Note: the PDK is modified. The flow below ran on ASAP7 with modified .lib files, in which the cells' delays, pin capacitances and power were randomly rescaled. The results are therefore not those of the original ASAP7. The other PDK files (.lef, .gds, wire RC) are unchanged.

### src/rtl/modexp_ctrl.sv
// Left-to-right square-and-multiply sequencer for a MonPro Montgomery datapath.
// Holds the exponent and control state; issues one MonPro op at a time.
module modexp_ctrl #(
  parameter  int DATA_WIDTH = 64,
  parameter  int NUM_WORDS  = 16,
  localparam int KEY_BITS   = DATA_WIDTH * NUM_WORDS
) (
  input  logic                  clk,
  input  logic                  reset,
  input  logic                  start,
  input  logic                  e_valid,
  input  logic [DATA_WIDTH-1:0] e_word,
  output logic                  e_ready,
  output logic                  busy,
  output logic                  done,
  output logic                  mp_start,
  output logic [1:0]            mp_a_sel,
  output logic [1:0]            mp_b_sel,
  output logic                  mp_dst_sel,
  input  logic                  mp_done,
  output logic [3:0]            state,
  output logic [9:0]            bit_idx,
  output logic [11:0]           op_count
);

  localparam int WCW = (NUM_WORDS > 1) ? $clog2(NUM_WORDS) : 1;

  typedef enum logic [3:0] {
    S_IDLE  = 4'd0,
    S_LOAD  = 4'd1,
    S_PRE_M = 4'd2,
    S_PRE_X = 4'd3,
    S_SCAN  = 4'd4,
    S_SQR   = 4'd5,
    S_MUL   = 4'd6,
    S_NEXT  = 4'd7,
    S_POST  = 4'd8,
    S_DONE  = 4'd9
  } state_t;

  // Operand select codes as seen by the datapath muxes.
  localparam logic [1:0] A_X = 2'd0, A_MBAR = 2'd1, A_M  = 2'd2, A_ONE = 2'd3;
  localparam logic [1:0] B_X = 2'd0, B_R2   = 2'd2, B_ONE = 2'd3;
  localparam logic       D_X = 1'b0, D_MBAR = 1'b1;

  state_t                state_q, state_d;
  logic [KEY_BITS-1:0]   e_q, e_d;
  logic [WCW-1:0]        word_cnt_q, word_cnt_d;
  logic [9:0]            bit_idx_q, bit_idx_d;
  logic [11:0]           op_count_q, op_count_d;
  logic                  e_ready_q, e_ready_d;
  logic                  busy_q, busy_d;
  logic                  done_q, done_d;
  logic                  mp_start_q, mp_start_d;
  logic [1:0]            a_sel_q, a_sel_d;
  logic [1:0]            b_sel_q, b_sel_d;
  logic                  dst_sel_q, dst_sel_d;
  logic                  mp_ack;
  logic                  entering_op;

  function automatic logic is_op(input state_t s);
    return (s == S_PRE_M) || (s == S_PRE_X) || (s == S_SQR) ||
           (s == S_MUL)   || (s == S_POST);
  endfunction

  // A completion arriving in the launch cycle belongs to no op of ours.
  assign mp_ack = mp_done && !mp_start_q;

  always_comb begin
    state_d     = state_q;
    e_d         = e_q;
    word_cnt_d  = word_cnt_q;
    bit_idx_d   = bit_idx_q;
    op_count_d  = op_count_q;
    a_sel_d     = a_sel_q;
    b_sel_d     = b_sel_q;
    dst_sel_d   = dst_sel_q;
    entering_op = 1'b0;

    case (state_q)
      S_IDLE: begin
        if (start) begin
          state_d    = S_LOAD;
          op_count_d = '0;
          word_cnt_d = '0;
        end
      end
      S_LOAD: begin
        if (e_valid && e_ready_q) begin
          e_d[DATA_WIDTH*word_cnt_q +: DATA_WIDTH] = e_word;
          if (word_cnt_q == WCW'(NUM_WORDS - 1)) begin
            state_d    = S_PRE_M;
            word_cnt_d = '0;
          end else begin
            word_cnt_d = word_cnt_q + WCW'(1);
          end
        end
      end
      S_PRE_M: if (mp_ack) state_d = S_PRE_X;
      S_PRE_X: begin
        if (mp_ack) begin
          state_d   = S_SCAN;
          bit_idx_d = 10'(KEY_BITS - 1);
        end
      end
      S_SCAN: begin
        if (e_q[bit_idx_q])          state_d = S_SQR;
        else if (bit_idx_q == '0)    state_d = S_POST;
        else                         bit_idx_d = bit_idx_q - 10'd1;
      end
      S_SQR:   if (mp_ack) state_d = e_q[bit_idx_q] ? S_MUL : S_NEXT;
      S_MUL:   if (mp_ack) state_d = S_NEXT;
      S_NEXT: begin
        if (bit_idx_q == '0) begin
          state_d = S_POST;
        end else begin
          state_d   = S_SQR;
          bit_idx_d = bit_idx_q - 10'd1;
        end
      end
      S_POST:  if (mp_ack) state_d = S_DONE;
      S_DONE:  state_d = S_IDLE;
      default: state_d = S_IDLE;
    endcase

    // Launch, count and latch selects on the first cycle of each op state.
    entering_op = is_op(state_d) && (state_d != state_q);
    if (entering_op) begin
      op_count_d = op_count_q + 12'd1;
      case (state_d)
        S_PRE_M: begin a_sel_d = A_M;    b_sel_d = B_R2;  dst_sel_d = D_MBAR; end
        S_PRE_X: begin a_sel_d = A_ONE;  b_sel_d = B_R2;  dst_sel_d = D_X;    end
        S_SQR:   begin a_sel_d = A_X;    b_sel_d = B_X;   dst_sel_d = D_X;    end
        S_MUL:   begin a_sel_d = A_MBAR; b_sel_d = B_X;   dst_sel_d = D_X;    end
        S_POST:  begin a_sel_d = A_X;    b_sel_d = B_ONE; dst_sel_d = D_X;    end
        default: begin a_sel_d = a_sel_q; b_sel_d = b_sel_q; dst_sel_d = dst_sel_q; end
      endcase
    end

    mp_start_d = entering_op;
    busy_d     = (state_d != S_IDLE);
    done_d     = (state_d == S_DONE);
    e_ready_d  = (state_d == S_LOAD);
  end

  always_ff @(posedge clk) begin
    if (!reset) begin
      state_q    <= S_IDLE;
      e_q        <= '0;
      word_cnt_q <= '0;
      bit_idx_q  <= '0;
      op_count_q <= '0;
      e_ready_q  <= 1'b0;
      busy_q     <= 1'b0;
      done_q     <= 1'b0;
      mp_start_q <= 1'b0;
      a_sel_q    <= '0;
      b_sel_q    <= '0;
      dst_sel_q  <= 1'b0;
    end else begin
      state_q    <= state_d;
      e_q        <= e_d;
      word_cnt_q <= word_cnt_d;
      bit_idx_q  <= bit_idx_d;
      op_count_q <= op_count_d;
      e_ready_q  <= e_ready_d;
      busy_q     <= busy_d;
      done_q     <= done_d;
      mp_start_q <= mp_start_d;
      a_sel_q    <= a_sel_d;
      b_sel_q    <= b_sel_d;
      dst_sel_q  <= dst_sel_d;
    end
  end

  assign e_ready    = e_ready_q;
  assign busy       = busy_q;
  assign done       = done_q;
  assign mp_start   = mp_start_q;
  assign mp_a_sel   = a_sel_q;
  assign mp_b_sel   = b_sel_q;
  assign mp_dst_sel = dst_sel_q;
  assign state      = state_q;
  assign bit_idx    = bit_idx_q;
  assign op_count   = op_count_q;

endmodule

### config.mk
export PLATFORM = asap7
export DESIGN_NAME = modexp_ctrl
export DESIGN_NICKNAME = d
export VERILOG_FILES = /design/src/rtl/modexp_ctrl.sv
export SDC_FILE = /design/constraint.sdc
export NUM_CORES = 2
export LEC_CHECK = 0
export BC_NLDM_LIB_FILES = /design/modified/asap7sc7p5t_AO_RVT_FF_nldm_211120.lib /design/modified/asap7sc7p5t_INVBUF_RVT_FF_nldm_220122.lib /design/modified/asap7sc7p5t_OA_RVT_FF_nldm_211120.lib /design/modified/asap7sc7p5t_SIMPLE_RVT_FF_nldm_211120.lib /design/modified/asap7sc7p5t_SEQ_RVT_FF_nldm_220123.lib
export BUFFER_PORTS_ARGS = -buffer_cell BUFx3_ASAP7_75t_R
export CAP_MARGIN = 20
export CORE_UTILIZATION = 46
export CORNER = BC
export CTS_BUF_LIST = BUFx4_ASAP7_75t_R BUFx8_ASAP7_75t_R BUFx16f_ASAP7_75t_R
export DETAILED_ROUTE_END_ITERATION = 6
export PLACE_DENSITY = 0.75
export SLEW_MARGIN = 25
export SYNTH_ARGS = -nofsm -noshare
export SYNTH_HDL_FRONTEND = slang
export SYNTH_SLANG_ARGS = --single-unit
### constraint.sdc
# times in ps, capacitances in fF
create_clock -name clk -period 370 [get_ports clk]
set_input_delay 18.5 -clock clk [delete_from_list [all_inputs] [get_ports clk]]
set_output_delay 18.5 -clock clk [all_outputs]
set_load 0.5 [all_outputs]
### asap7_excerpts/config.mk
# Some lines of asap7/config.mk
# A value set with ?= is a default, which the design's own settings replace.
export DONT_USE_CELLS          = *x1p*_ASAP7* *xp*_ASAP7*
export DONT_USE_CELLS          += SDF* ICG*
export IO_PLACER_H             ?= M4
export IO_PLACER_V             ?= M5
export PLACE_DENSITY ?= 0.60
export MIN_ROUTING_LAYER       ?= M2
export MIN_CLK_ROUTING_LAYER   ?= M4
export MAX_ROUTING_LAYER       ?= M7
### asap7_excerpts/tech.lef
# Some lines of asap7/lef/asap7_tech_1x_201209.lef
LAYER M2
  TYPE ROUTING ;
  DIRECTION HORIZONTAL ;
  WIDTH 0.018 ;
  PITCH 0.045 0.036 ;
END M2
LAYER M3
  TYPE ROUTING ;
  DIRECTION VERTICAL ;
  PITCH 0.036 ;
  WIDTH 0.018 ;
END M3
LAYER M4
  TYPE ROUTING ;
  DIRECTION HORIZONTAL ;
  PITCH 0.048 ;
  WIDTH 0.024 ;
END M4
LAYER M5
  TYPE ROUTING ;
  DIRECTION VERTICAL ;
  PITCH 0.048 ;
  WIDTH 0.024 ;
END M5
LAYER M6
  TYPE ROUTING ;
  DIRECTION HORIZONTAL ;
  PITCH 0.064 ;
  WIDTH 0.032 ;
END M6
LAYER M7
  TYPE ROUTING ;
  DIRECTION VERTICAL ;
  PITCH 0.064 ;
  WIDTH 0.032 ;
  TYPE ROUTING ;
  DIRECTION VERTICAL ;
END M7
# Some lines of asap7/lef/asap7sc7p5t_28_R_1x_220121a.lef
SITE asap7sc7p5t
  CLASS CORE ;
  SIZE 0.054 BY 0.270 ;
END asap7sc7p5t
### asap7_excerpts/setRC.tcl
# Some lines of asap7/setRC.tcl
# Resistance in kohm and capacitance in fF, per um of wire. Final timing uses extracted values instead.
set_layer_rc -layer M2 -resistance 4.62311E-02 -capacitance 1.84542E-01
set_layer_rc -layer M3 -resistance 3.63251E-02 -capacitance 1.53955E-01
set_layer_rc -layer M4 -resistance 2.03083E-02 -capacitance 1.89434E-01
set_layer_rc -layer M5 -resistance 1.93005E-02 -capacitance 1.71593E-01
set_layer_rc -layer M6 -resistance 1.18619E-02 -capacitance 1.76146E-01
set_layer_rc -layer M7 -resistance 1.25311E-02 -capacitance 1.47030E-01
set_wire_rc -signal -resistance 3.23151E-02 -capacitance 1.73323E-01
set_wire_rc -clock -resistance 5.13971E-02 -capacitance 1.44549E-01
### asap7_excerpts/modified/cells.lib
/* modified .lib (not the original values) */
/* An excerpt, not the whole library; the values are the modified ones that the flow read. It holds,
   for a selection of cell families, the type with the most instances after synthesis. It also
   covers part of the worst setup path after synthesis. Some of that path's arcs have their delay
   table, with only the index points near the path's slews and loads. The other tables are samples,
   cut to their first index points. All files have the units and conditions of the first. Other
   cells, attributes and tables are omitted. */
/* /design/modified/asap7sc7p5t_AO_RVT_FF_nldm_211120.lib (modified) */
library (asap7sc7p5t_AO_RVT_FF_nldm_211120) {
  delay_model : table_lookup;
  capacitive_load_unit (1,ff);
  leakage_power_unit : "1pW";
  time_unit : "1ps";
  voltage_unit : "1V";
  nom_voltage : 0.77;
  lu_table_template (delay_template_7x7_x1) {
    variable_1 : input_net_transition;
    variable_2 : total_output_net_capacitance;
  }
  cell (AO211x2_ASAP7_75t_R) {
    area : 0.23328;
    pin (Y) {
      direction : output;
      function : "(A1 * A2) + (B) + (C)";
      max_capacitance : 92.16;
      timing () {
        related_pin : "A2";
        timing_sense : positive_unate;
        timing_type : combinational;
        cell_rise (delay_template_7x7_x1) {
          index_1 ("10, 20");
          index_2 ("2.88, 5.76");
          values ( \
            "18.1933, 21.6678", \
            "19.6279, 23.067" \
          );
        }
      }
    }
    pin (A1) {
      direction : input;
      capacitance : 1.2488;
    }
    pin (A2) {
      direction : input;
      capacitance : 1.18335;
    }
    pin (B) {
      direction : input;
      capacitance : 1.12973;
    }
    pin (C) {
      direction : input;
      capacitance : 1.18008;
    }
  }
  cell (AO21x1_ASAP7_75t_R) {
    area : 0.08748;
    leakage_power () {
      value : 81.1949;
    }
    pin (Y) {
      direction : output;
      function : "(A1 * A2) + (B)";
      max_capacitance : 46.08;
    }
    pin (A1) {
      direction : input;
      capacitance : 0.77501;
    }
    pin (A2) {
      direction : input;
      capacitance : 0.792716;
    }
    pin (B) {
      direction : input;
      capacitance : 0.793079;
    }
  }
}
/* /design/modified/asap7sc7p5t_INVBUF_RVT_FF_nldm_220122.lib (modified) */
library (asap7sc7p5t_INVBUF_RVT_FF_nldm_211120) {
  lu_table_template (delay_template_7x7_x1) {
    variable_1 : input_net_transition;
    variable_2 : total_output_net_capacitance;
  }
  cell (BUFx2_ASAP7_75t_R) {
    area : 0.0729;
    leakage_power () {
      value : 50.4476;
    }
    pin (Y) {
      direction : output;
      function : "A";
      max_capacitance : 92.16;
    }
    pin (A) {
      direction : input;
      capacitance : 0.755925;
    }
  }
  cell (BUFx4f_ASAP7_75t_R) {
    area : 0.11664;
    pin (Y) {
      direction : output;
      function : "A";
      max_capacitance : 184.32;
      timing () {
        related_pin : "A";
        timing_sense : positive_unate;
        timing_type : combinational;
        cell_rise (delay_template_7x7_x1) {
          index_1 ("5, 10, 20");
          index_2 ("5.76, 11.52");
          values ( \
            "12.7675, 16.321", \
            "14.0688, 17.6484", \
            "16.3691, 19.9329" \
          );
        }
      }
    }
    pin (A) {
      direction : input;
      capacitance : 1.42783;
    }
  }
  cell (INVx1_ASAP7_75t_R) {
    area : 0.04374;
    leakage_power () {
      value : 38.4871;
    }
    pin (Y) {
      direction : output;
      function : "!A";
      max_capacitance : 46.08;
    }
    pin (A) {
      direction : input;
      capacitance : 0.902505;
    }
  }
  cell (INVx2_ASAP7_75t_R) {
    area : 0.05832;
    pin (Y) {
      direction : output;
      function : "!A";
      max_capacitance : 92.16;
      timing () {
        related_pin : "A";
        timing_sense : negative_unate;
        timing_type : combinational;
        cell_rise (delay_template_7x7_x1) {
          index_1 ("20, 40");
          index_2 ("1.44, 2.88, 5.76, 11.52");
          values ( \
            "6.52457, 8.89769, 12.5127, 18.5404", \
            "8.67262, 11.8114, 16.7165, 23.9713" \
          );
        }
      }
    }
    pin (A) {
      direction : input;
      capacitance : 1.74299;
    }
  }
}
/* /design/modified/asap7sc7p5t_OA_RVT_FF_nldm_211120.lib (modified) */
library (asap7sc7p5t_OA_RVT_FF_nldm_211120) {
  lu_table_template (delay_template_7x7_x1) {
    variable_1 : input_net_transition;
    variable_2 : total_output_net_capacitance;
  }
  power_lut_template (power_template_7x7_x1) {
    variable_1 : input_transition_time;
    variable_2 : total_output_net_capacitance;
  }
  cell (OA211x2_ASAP7_75t_R) {
    area : 0.11664;
    leakage_power () {
      value : 137.338;
    }
    pin (Y) {
      direction : output;
      function : "(A1 * B * C) + (A2 * B * C)";
      max_capacitance : 92.16;
      internal_power () {
        related_pin : "C";
        when : "(!A1 * A2 * B)";
        rise_power (power_template_7x7_x1) {
          index_1 ("5, 10");
          index_2 ("1.44, 2.88");
          values ( \
            "0.256383, 0.263086", \
            "0.254006, 0.260481" \
          );
        }
      }
    }
    pin (A1) {
      direction : input;
      capacitance : 0.568224;
    }
    pin (A2) {
      direction : input;
      capacitance : 0.59894;
    }
    pin (B) {
      direction : input;
      capacitance : 0.458868;
    }
    pin (C) {
      direction : input;
      capacitance : 0.469624;
    }
  }
  cell (OA31x2_ASAP7_75t_R) {
    area : 0.2187;
    pin (Y) {
      direction : output;
      function : "(A1 * B1) + (A2 * B1) + (A3 * B1)";
      max_capacitance : 92.16;
      timing () {
        related_pin : "A1";
        timing_sense : positive_unate;
        timing_type : combinational;
        cell_rise (delay_template_7x7_x1) {
          index_1 ("5, 10, 20");
          index_2 ("2.88, 5.76");
          values ( \
            "19.3119, 23.0947", \
            "20.3928, 24.1692", \
            "22.7788, 26.5391" \
          );
        }
      }
    }
    pin (A1) {
      direction : input;
      capacitance : 1.0257;
    }
    pin (A2) {
      direction : input;
      capacitance : 1.03022;
    }
    pin (A3) {
      direction : input;
      capacitance : 1.21662;
    }
    pin (B1) {
      direction : input;
      capacitance : 0.583972;
    }
  }
}
/* /design/modified/asap7sc7p5t_SIMPLE_RVT_FF_nldm_211120.lib (modified) */
library (asap7sc7p5t_SIMPLE_RVT_FF_nldm_250407) {
  lu_table_template (delay_template_7x7) {
    variable_1 : input_net_transition;
    variable_2 : total_output_net_capacitance;
  }
  power_lut_template (power_template_7x7) {
    variable_1 : input_transition_time;
    variable_2 : total_output_net_capacitance;
  }
  cell (AND2x2_ASAP7_75t_R) {
    area : 0.08748;
    cell_leakage_power : 60.3171;
    leakage_power () {
      value : 60.3171;
    }
    pin (Y) {
      direction : output;
      function : "(A * B)";
      max_capacitance : 92.16;
      timing () {
        related_pin : "A";
        timing_sense : positive_unate;
        timing_type : combinational;
        cell_rise (delay_template_7x7) {
          index_1 ("5, 10, 20");
          index_2 ("1.44, 2.88");
          values ( \
            "9.67547, 11.3322", \
            "10.3213, 11.9764", \
            "11.4738, 13.1378" \
          );
        }
      }
    }
    pin (A) {
      direction : input;
      capacitance : 0.723875;
    }
    pin (B) {
      direction : input;
      capacitance : 0.738574;
    }
  }
  cell (NAND2x1_ASAP7_75t_R) {
    area : 0.08748;
    cell_leakage_power : 42.3532;
    leakage_power () {
      value : 42.3532;
    }
    pin (Y) {
      direction : output;
      function : "(!A) + (!B)";
      max_capacitance : 46.08;
      internal_power () {
        related_pin : "B";
        rise_power (power_template_7x7) {
          index_1 ("5, 10, 20");
          index_2 ("0.72, 1.44, 2.88");
          values ( \
            "0.393668, 0.430406, 0.464021", \
            "0.359048, 0.390923, 0.427997", \
            "0.346809, 0.365878, 0.391459" \
          );
        }
      }
    }
    pin (A) {
      direction : input;
      capacitance : 1.18688;
    }
    pin (B) {
      direction : input;
      capacitance : 1.1886;
    }
  }
  cell (NAND2x2_ASAP7_75t_R) {
    area : 0.1458;
    pin (Y) {
      direction : output;
      function : "(!A) + (!B)";
      max_capacitance : 92.16;
      timing () {
        related_pin : "A";
        timing_sense : negative_unate;
        timing_type : combinational;
        cell_rise (delay_template_7x7) {
          index_1 ("10, 20");
          index_2 ("2.88, 5.76");
          values ( \
            "8.07873, 10.8771", \
            "10.405, 13.3245" \
          );
        }
      }
    }
    pin (A) {
      direction : input;
      capacitance : 2.309;
    }
    pin (B) {
      direction : input;
      capacitance : 2.44394;
    }
  }
  cell (NOR2x1_ASAP7_75t_R) {
    area : 0.08748;
    cell_leakage_power : 36.2396;
    leakage_power () {
      value : 36.2396;
    }
    pin (Y) {
      direction : output;
      function : "(!A * !B)";
      max_capacitance : 46.08;
    }
    pin (A) {
      direction : input;
      capacitance : 1.04586;
    }
    pin (B) {
      direction : input;
      capacitance : 1.06002;
    }
  }
  cell (NOR3x2_ASAP7_75t_R) {
    area : 0.2916;
    pin (Y) {
      direction : output;
      function : "(!A * !B * !C)";
      max_capacitance : 92.16;
      timing () {
        related_pin : "C";
        timing_sense : negative_unate;
        timing_type : combinational;
        cell_fall (delay_template_7x7) {
          index_1 ("10, 20");
          index_2 ("2.88, 5.76");
          values ( \
            "8.31642, 10.6577", \
            "10.3001, 12.6703" \
          );
        }
      }
    }
    pin (A) {
      direction : input;
      capacitance : 2.78445;
    }
    pin (B) {
      direction : input;
      capacitance : 2.72202;
    }
    pin (C) {
      direction : input;
      capacitance : 2.5266;
    }
  }
  cell (OR3x1_ASAP7_75t_R) {
    area : 0.08748;
    cell_leakage_power : 83.7277;
    leakage_power () {
      value : 83.7277;
    }
    pin (Y) {
      direction : output;
      function : "(A) + (B) + (C)";
      max_capacitance : 46.08;
    }
    pin (A) {
      direction : input;
      capacitance : 0.764823;
    }
    pin (B) {
      direction : input;
      capacitance : 0.717429;
    }
    pin (C) {
      direction : input;
      capacitance : 0.756134;
    }
  }
  cell (OR3x2_ASAP7_75t_R) {
    area : 0.10206;
    pin (Y) {
      direction : output;
      function : "(A) + (B) + (C)";
      max_capacitance : 92.16;
      timing () {
        related_pin : "B";
        timing_sense : positive_unate;
        timing_type : combinational;
        cell_fall (delay_template_7x7) {
          index_1 ("5, 10, 20");
          index_2 ("2.88, 5.76");
          values ( \
            "20.12, 23.6574", \
            "20.9139, 24.4552", \
            "22.5916, 26.135" \
          );
        }
      }
    }
    pin (A) {
      direction : input;
      capacitance : 0.765848;
    }
    pin (B) {
      direction : input;
      capacitance : 0.717367;
    }
    pin (C) {
      direction : input;
      capacitance : 0.752787;
    }
  }
  cell (XNOR2x2_ASAP7_75t_R) {
    area : 0.16038;
    cell_leakage_power : 126.579;
    leakage_power () {
      value : 126.579;
    }
    pin (Y) {
      direction : output;
      function : "(A * B) + (!A * !B)";
      max_capacitance : 92.16;
      timing () {
        related_pin : "A";
        timing_sense : non_unate;
        timing_type : combinational;
        cell_rise (delay_template_7x7) {
          index_1 ("5, 10");
          index_2 ("1.44, 2.88");
          values ( \
            "11.8191, 13.1115", \
            "12.4777, 13.7732" \
          );
        }
      }
    }
    pin (A) {
      direction : input;
      capacitance : 1.12553;
    }
    pin (B) {
      direction : input;
      capacitance : 1.05491;
    }
  }
}
/* /design/modified/asap7sc7p5t_SEQ_RVT_FF_nldm_220123.lib (modified) */
library (asap7sc7p5t_SEQ_RVT_FF_nldm_220123) {
  lu_table_template (delay_template_7x7) {
    variable_1 : input_net_transition;
    variable_2 : total_output_net_capacitance;
  }
  power_lut_template (passive_power_template_7x1) {
    variable_1 : input_transition_time;
  }
  cell (DFFHQNx1_ASAP7_75t_R) {
    area : 0.2916;
    leakage_power () {
      value : 119.051;
    }
    pin (QN) {
      direction : output;
      function : "IQN";
      max_capacitance : 46.08;
      timing () {
        related_pin : "CLK";
        timing_sense : non_unate;
        timing_type : rising_edge;
        cell_fall (delay_template_7x7) {
          index_1 ("5, 10, 20");
          index_2 ("5.76, 11.52, 23.04");
          values ( \
            "35.2978, 45.6422, 64.7223", \
            "36.3678, 46.7018, 65.7934", \
            "38.2668, 48.622, 67.6932" \
          );
        }
      }
    }
    pin (CLK) {
      direction : input;
      capacitance : 0.51157;
      internal_power () {
        when : "(!D * !QN)";
        fall_power (passive_power_template_7x1) {
          index_1 ("5, 10, 20");
          values ( \
            "0.620447, 0.615439, 0.610982" \
          );
        }
      }
    }
    pin (D) {
      direction : input;
      capacitance : 0.608923;
    }
    ff (IQN,IQNN) {
      clocked_on : "CLK";
      next_state : "!D";
    }
  }
}
(results with the modified .lib)
Cells and area after synthesis, for the excerpt's cell types
Instances and area: NAND2x1 (count 1308, total area 114.424 µm²); OA211x2 (count 1109, total area 129.354 µm²); DFFHQNx1 (count 1063, total area 309.971 µm²); BUFx2 (count 571, total area 41.626 µm²); INVx1 (count 308, total area 13.472 µm²); AO21x1 (count 257, total area 22.482 µm²); NOR2x1 (count 224, total area 19.596 µm²); AND2x2 (count 182, total area 15.921 µm²); OR3x1 (count 108, total area 9.448 µm²); BUFx4f (count 5, total area 0.583 µm²); OA31x2 (count 4, total area 0.875 µm²); NOR3x2 (count 2, total area 0.583 µm²); XNOR2x2 (count 2, total area 0.321 µm²); AO211x2 (count 1, total area 0.233 µm²); NAND2x2 (count 1, total area 0.146 µm²); OR3x2 (count 1, total area 0.102 µm²); INVx2 (count 1, total area 0.058 µm²); types not in the excerpt (26) (count 863, total area 93.968 µm²); total (count 6010, total area 773.163 µm²).

Worst setup path after synthesis, arc by arc
OpenSTA, ideal clock, no wires.

Path kind: register to register. Launch clock arrival: 0.0 ps.

Arc by arc: DFFHQNx1 (timing arc CLK->QN, transitions rise->fall, input slew 0.0 ps, output load 5.82 fF, cell delay 34.3 ps); INVx2 (timing arc A->Y, transitions fall->rise, input slew 26.9 ps, output load 3.85 fF, cell delay 11.3 ps); BUFx4f (timing arc A->Y, transitions rise->rise, input slew 14.0 ps, output load 7.86 fF, cell delay 16.3 ps); BUFx2 (timing arc A->Y, transitions rise->rise, input slew 13.0 ps, output load 12.10 fF, cell delay 26.2 ps); NAND2x1 (timing arc A->Y, transitions rise->fall, input slew 33.6 ps, output load 0.64 fF, cell delay 5.9 ps); AO33x2 (timing arc A3->Y, transitions fall->fall, input slew 6.5 ps, output load 0.68 fF, cell delay 22.3 ps); OA21x2 (timing arc A2->Y, transitions fall->fall, input slew 7.1 ps, output load 0.66 fF, cell delay 13.1 ps); OR5x1 (timing arc E->Y, transitions fall->fall, input slew 5.0 ps, output load 0.46 fF, cell delay 22.8 ps); OA211x2 (timing arc C->Y, transitions fall->fall, input slew 7.5 ps, output load 1.55 fF, cell delay 22.8 ps); AOI21x1 (timing arc B->Y, transitions fall->rise, input slew 9.3 ps, output load 2.53 fF, cell delay 10.3 ps); AO211x2 (timing arc A2->Y, transitions rise->rise, input slew 15.4 ps, output load 4.65 fF, cell delay 21.1 ps); OA31x2 (timing arc A1->Y, transitions rise->rise, input slew 14.3 ps, output load 3.16 fF, cell delay 21.8 ps); NOR3x2 (timing arc C->Y, transitions rise->fall, input slew 12.0 ps, output load 5.73 fF, cell delay 11.0 ps); OR3x2 (timing arc B->Y, transitions fall->fall, input slew 15.1 ps, output load 5.58 fF, cell delay 25.1 ps); BUFx3 (timing arc A->Y, transitions fall->fall, input slew 15.5 ps, output load 8.93 fF, cell delay 19.5 ps); NAND2x2 (timing arc A->Y, transitions fall->rise, input slew 15.6 ps, output load 4.39 fF, cell delay 10.9 ps); OA211x2 (timing arc A1->Y, transitions rise->rise, input slew 14.0 ps, output load 0.61 fF, cell delay 16.4 ps).

Arrival time: 311.0 ps. Data required time: 359.5 ps. Path slack: 48.5 ps.

(results with the modified .lib)
==> run metrics <==
# port buffers=roughly 100; Die Wd=43.0 µm; H-tree Lvls=2; routing usage on M2=0.318; Antenna Cells=0; Critical-path top delay cell=OA211x2; Slew @ Worst Pin=252 ps; worst-skew pair later-pin latency=77 ps; minimum clock period=around 410 ps; core area=~1700 µm²; Post-Route WL=around 21000 µm; number of global-route vias before repair=roughly 50000; CP Cell Sequence=BUFx24, OA211x2, OR3x1, AO33x2, OR4x1, OAI21x1, AO222x2, AO221x2, OA31x2, NOR3x2, BUFx3, AO21x1, OA21x2, AO221x1; worst min path class=primary input to flip-flop; DR WL M3=9960 µm; final core utilization=0.491; root buf cell=BUFx8; Pins Over Slew Limit=0; post-synthesis cell count=6010; Startpoint Class=flip-flop; most frequent cells in the layout=1302 x NAND2x1, 1109 x OA211x2, 1061 x DFFHQNx1; grt ovf=0; Clock transition at path regs=16 ps; WP data arrival=477 ps; Synth area leaders=DFFHQNx1 40%, OA211x2 17%, NAND2x1 15%; Final #Nets=approximately 6200; largest stage delay on the critical path=58 ps; Initial Utilization=0.463; setup TNS=-796 ps; post-route setup slack=-37.6 ps; First-pass DRT Iterations=5; GRT Overall Usage=0.128; share of cells above drive strength 1=0.402; Area growth syn-to-layout=6.08%; Yosys warnings=1; Synth Register Bits=between 1000 and 1500; CP endpoint kind=flip-flop; Setup CP Type=flip-flop to flip-flop; DRC violations left=0; total of max-cap violations=0; Clock Skews=10.2 ps; Final setup viols=28; CTS max path bufs=3; mean post-synth cell area=about 0.13 µm²; Post-Syn Area=773 µm²; global-route layer with the greatest usage=M2; CTS tree=built; dpl hpwl=between 10000 and 15000 µm; synthesized net count=6079; ys async rst share=0; M3 GRT Util=0.257; Placed Cells=6089; pwr/cell area=8500 nW/µm²; vias per std cell=around 9.0; sequential area share after synthesis=0.401; die height=around 43 µm; status=finished, violations left; data required time at the worst endpoint=439 ps; CP max FO=86; relative slew slack=0.213; drt first-iter violations=1980; Yosys top cell area share=0.401; failing checks=setup timing; IO Count=around 100; routed length per instance=approximately 3.2 µm; M4 Usage GRT=0.0302; site row count=around 150; largest net degree at the start of global routing=approximately 120; leakage=533 nW; DRT antenna net count=0; Finished Layout Cells=6528; WL M2=between 7000 and 8000 µm; DIE AREA=about 1800 µm²; first-pass GRT wire length=30000 µm; via count=roughly 59000; commonest non-fill, non-tap cell in the layout=NAND2x1; CTS Buf Count=45; M4 Routed Length=between 3000 and 4000 µm; Synth cell types=43; FMAX=2450 MHz; clk sinks=1063; Place WS=roughly 6.6 ps; period utilization=1.10; GPL Wtd Cong=between 0.6 and 0.7; Worst VDD drop=~4400 µV; final hold vios=0; cell accounting for the most synthesized area=DFFHQNx1; ys flop type=DFFHQNx1
## registers in the layout (all words and copies together) (netlist names), 2 cells and up
register / flops
bit_idx: 10
e_q: 1024
mp_a_sel: 2
mp_b_sel: 2
op_count: 12
state: 4
word_cnt_q: 4
## path summary, 6_finish.rpt
check / endpoint / slack (ps) / start / cells after the start
worst min register to register: mp_a_sel[1] / 30 / mp_a_sel[1] / 1
worst min-delay path: e_q[824] / 6 / e_word[56] / 5
worst max register to register: op_count[7] / -38 / bit_idx[1] / 14
worst max-delay path: op_count[7] / -38 / bit_idx[1] / 14
## power breakdown
group          switching (mW)  internal, mW
clock                    1.59          1.35
combinational           0.205         0.132
sequential             0.0116          3.69
## layout make-up
cell class / count / area [µm²]
Multi-Input combinational cell: 4015 / 404
Fill cell: 7515 / 849
Tap cell: 378 / 11.0
Clock buffer: 57 / 16.5
Clock inverter: 22 / 1.71
Timing Repair Buffer: 683 / 63.5
Inverter: 309 / 13.7
Sequential cell: 1063 / 310
Timing Repair inverter: 1 / 0.0875
## timing repair
| action | in CTS | in global routing |
|---|---|---|
| setup buffers | 0 | 12 |
| hold endpoints to repair | 1051 | 0 |
| gates resized for setup | 0 | 19 |
| hold buffers | 342 | 0 |
| endpoints found under the setup margin | 0 | 29 |
## metrics by stage
stage | hold slack [ps] | power [mW] | instance area, µm²
6_report | 5.99 | 6.98 | 820
5_1_grt | 2.70 | 7.07 | 820
4_1_cts | 0.00947 | 6.95 | 817
3_5_place_dp | 30.0 | 4.08 | 774
3_3_place_gp | 29.9 | 4.08 | 774
2_1_floorplan | 27.3 | 4.01 | 773
## cells by family (layout without fill, tap and decap cells)
logic type | Yosys count | count (layout) | synth area share
AO/OA/AOI/OAI | 1848 | 1849 | 0.273
XOR/XNOR | 2 | 2 | 0.000415
buffers and inverters | 934 | 1072 | 0.0780
flip-flops | 1063 | 1063 | 0.401
AND/OR/NAND/NOR | 2163 | 2164 | 0.248
## critical path, delay by kind of cell, from the launching register on
kind                   cells  cell delay (ps)
AOI/OAI and AO/OA          9              202
and+or+nand+nor            3               49
DFF                        1               44
buffers and inverters      2               38
## synth_stat cells, types with 11 or more instances
master	count
AO33x2	81
NOR2x1	224
OR4x1	36
OA211x2	1109
AND5x1	11
AO221x1	25
BUFx3	44
AND2x2	182
AND4x1	17
AO222x2	15
OR2x2	79
DFFHQNx1	1063
OAI21x1	93
AOI21x1	20
BUFx2	571
AO21x1	257
OA21x2	206
OR3x1	108
NAND2x1	1308
AND3x1	179
INVx1	308
## routing by layer
layer | part of all wire | vias to the layer above
M1 | - | 21200
M2 | 0.34 | 32400
M3 | 0.48 | 5060
M4 | 0.15 | 342
M5 | 0.022 | 18
M6 | 0.0011 | 2
M7 | 0.000048 | -
Power figures use the tool's default switching activity.
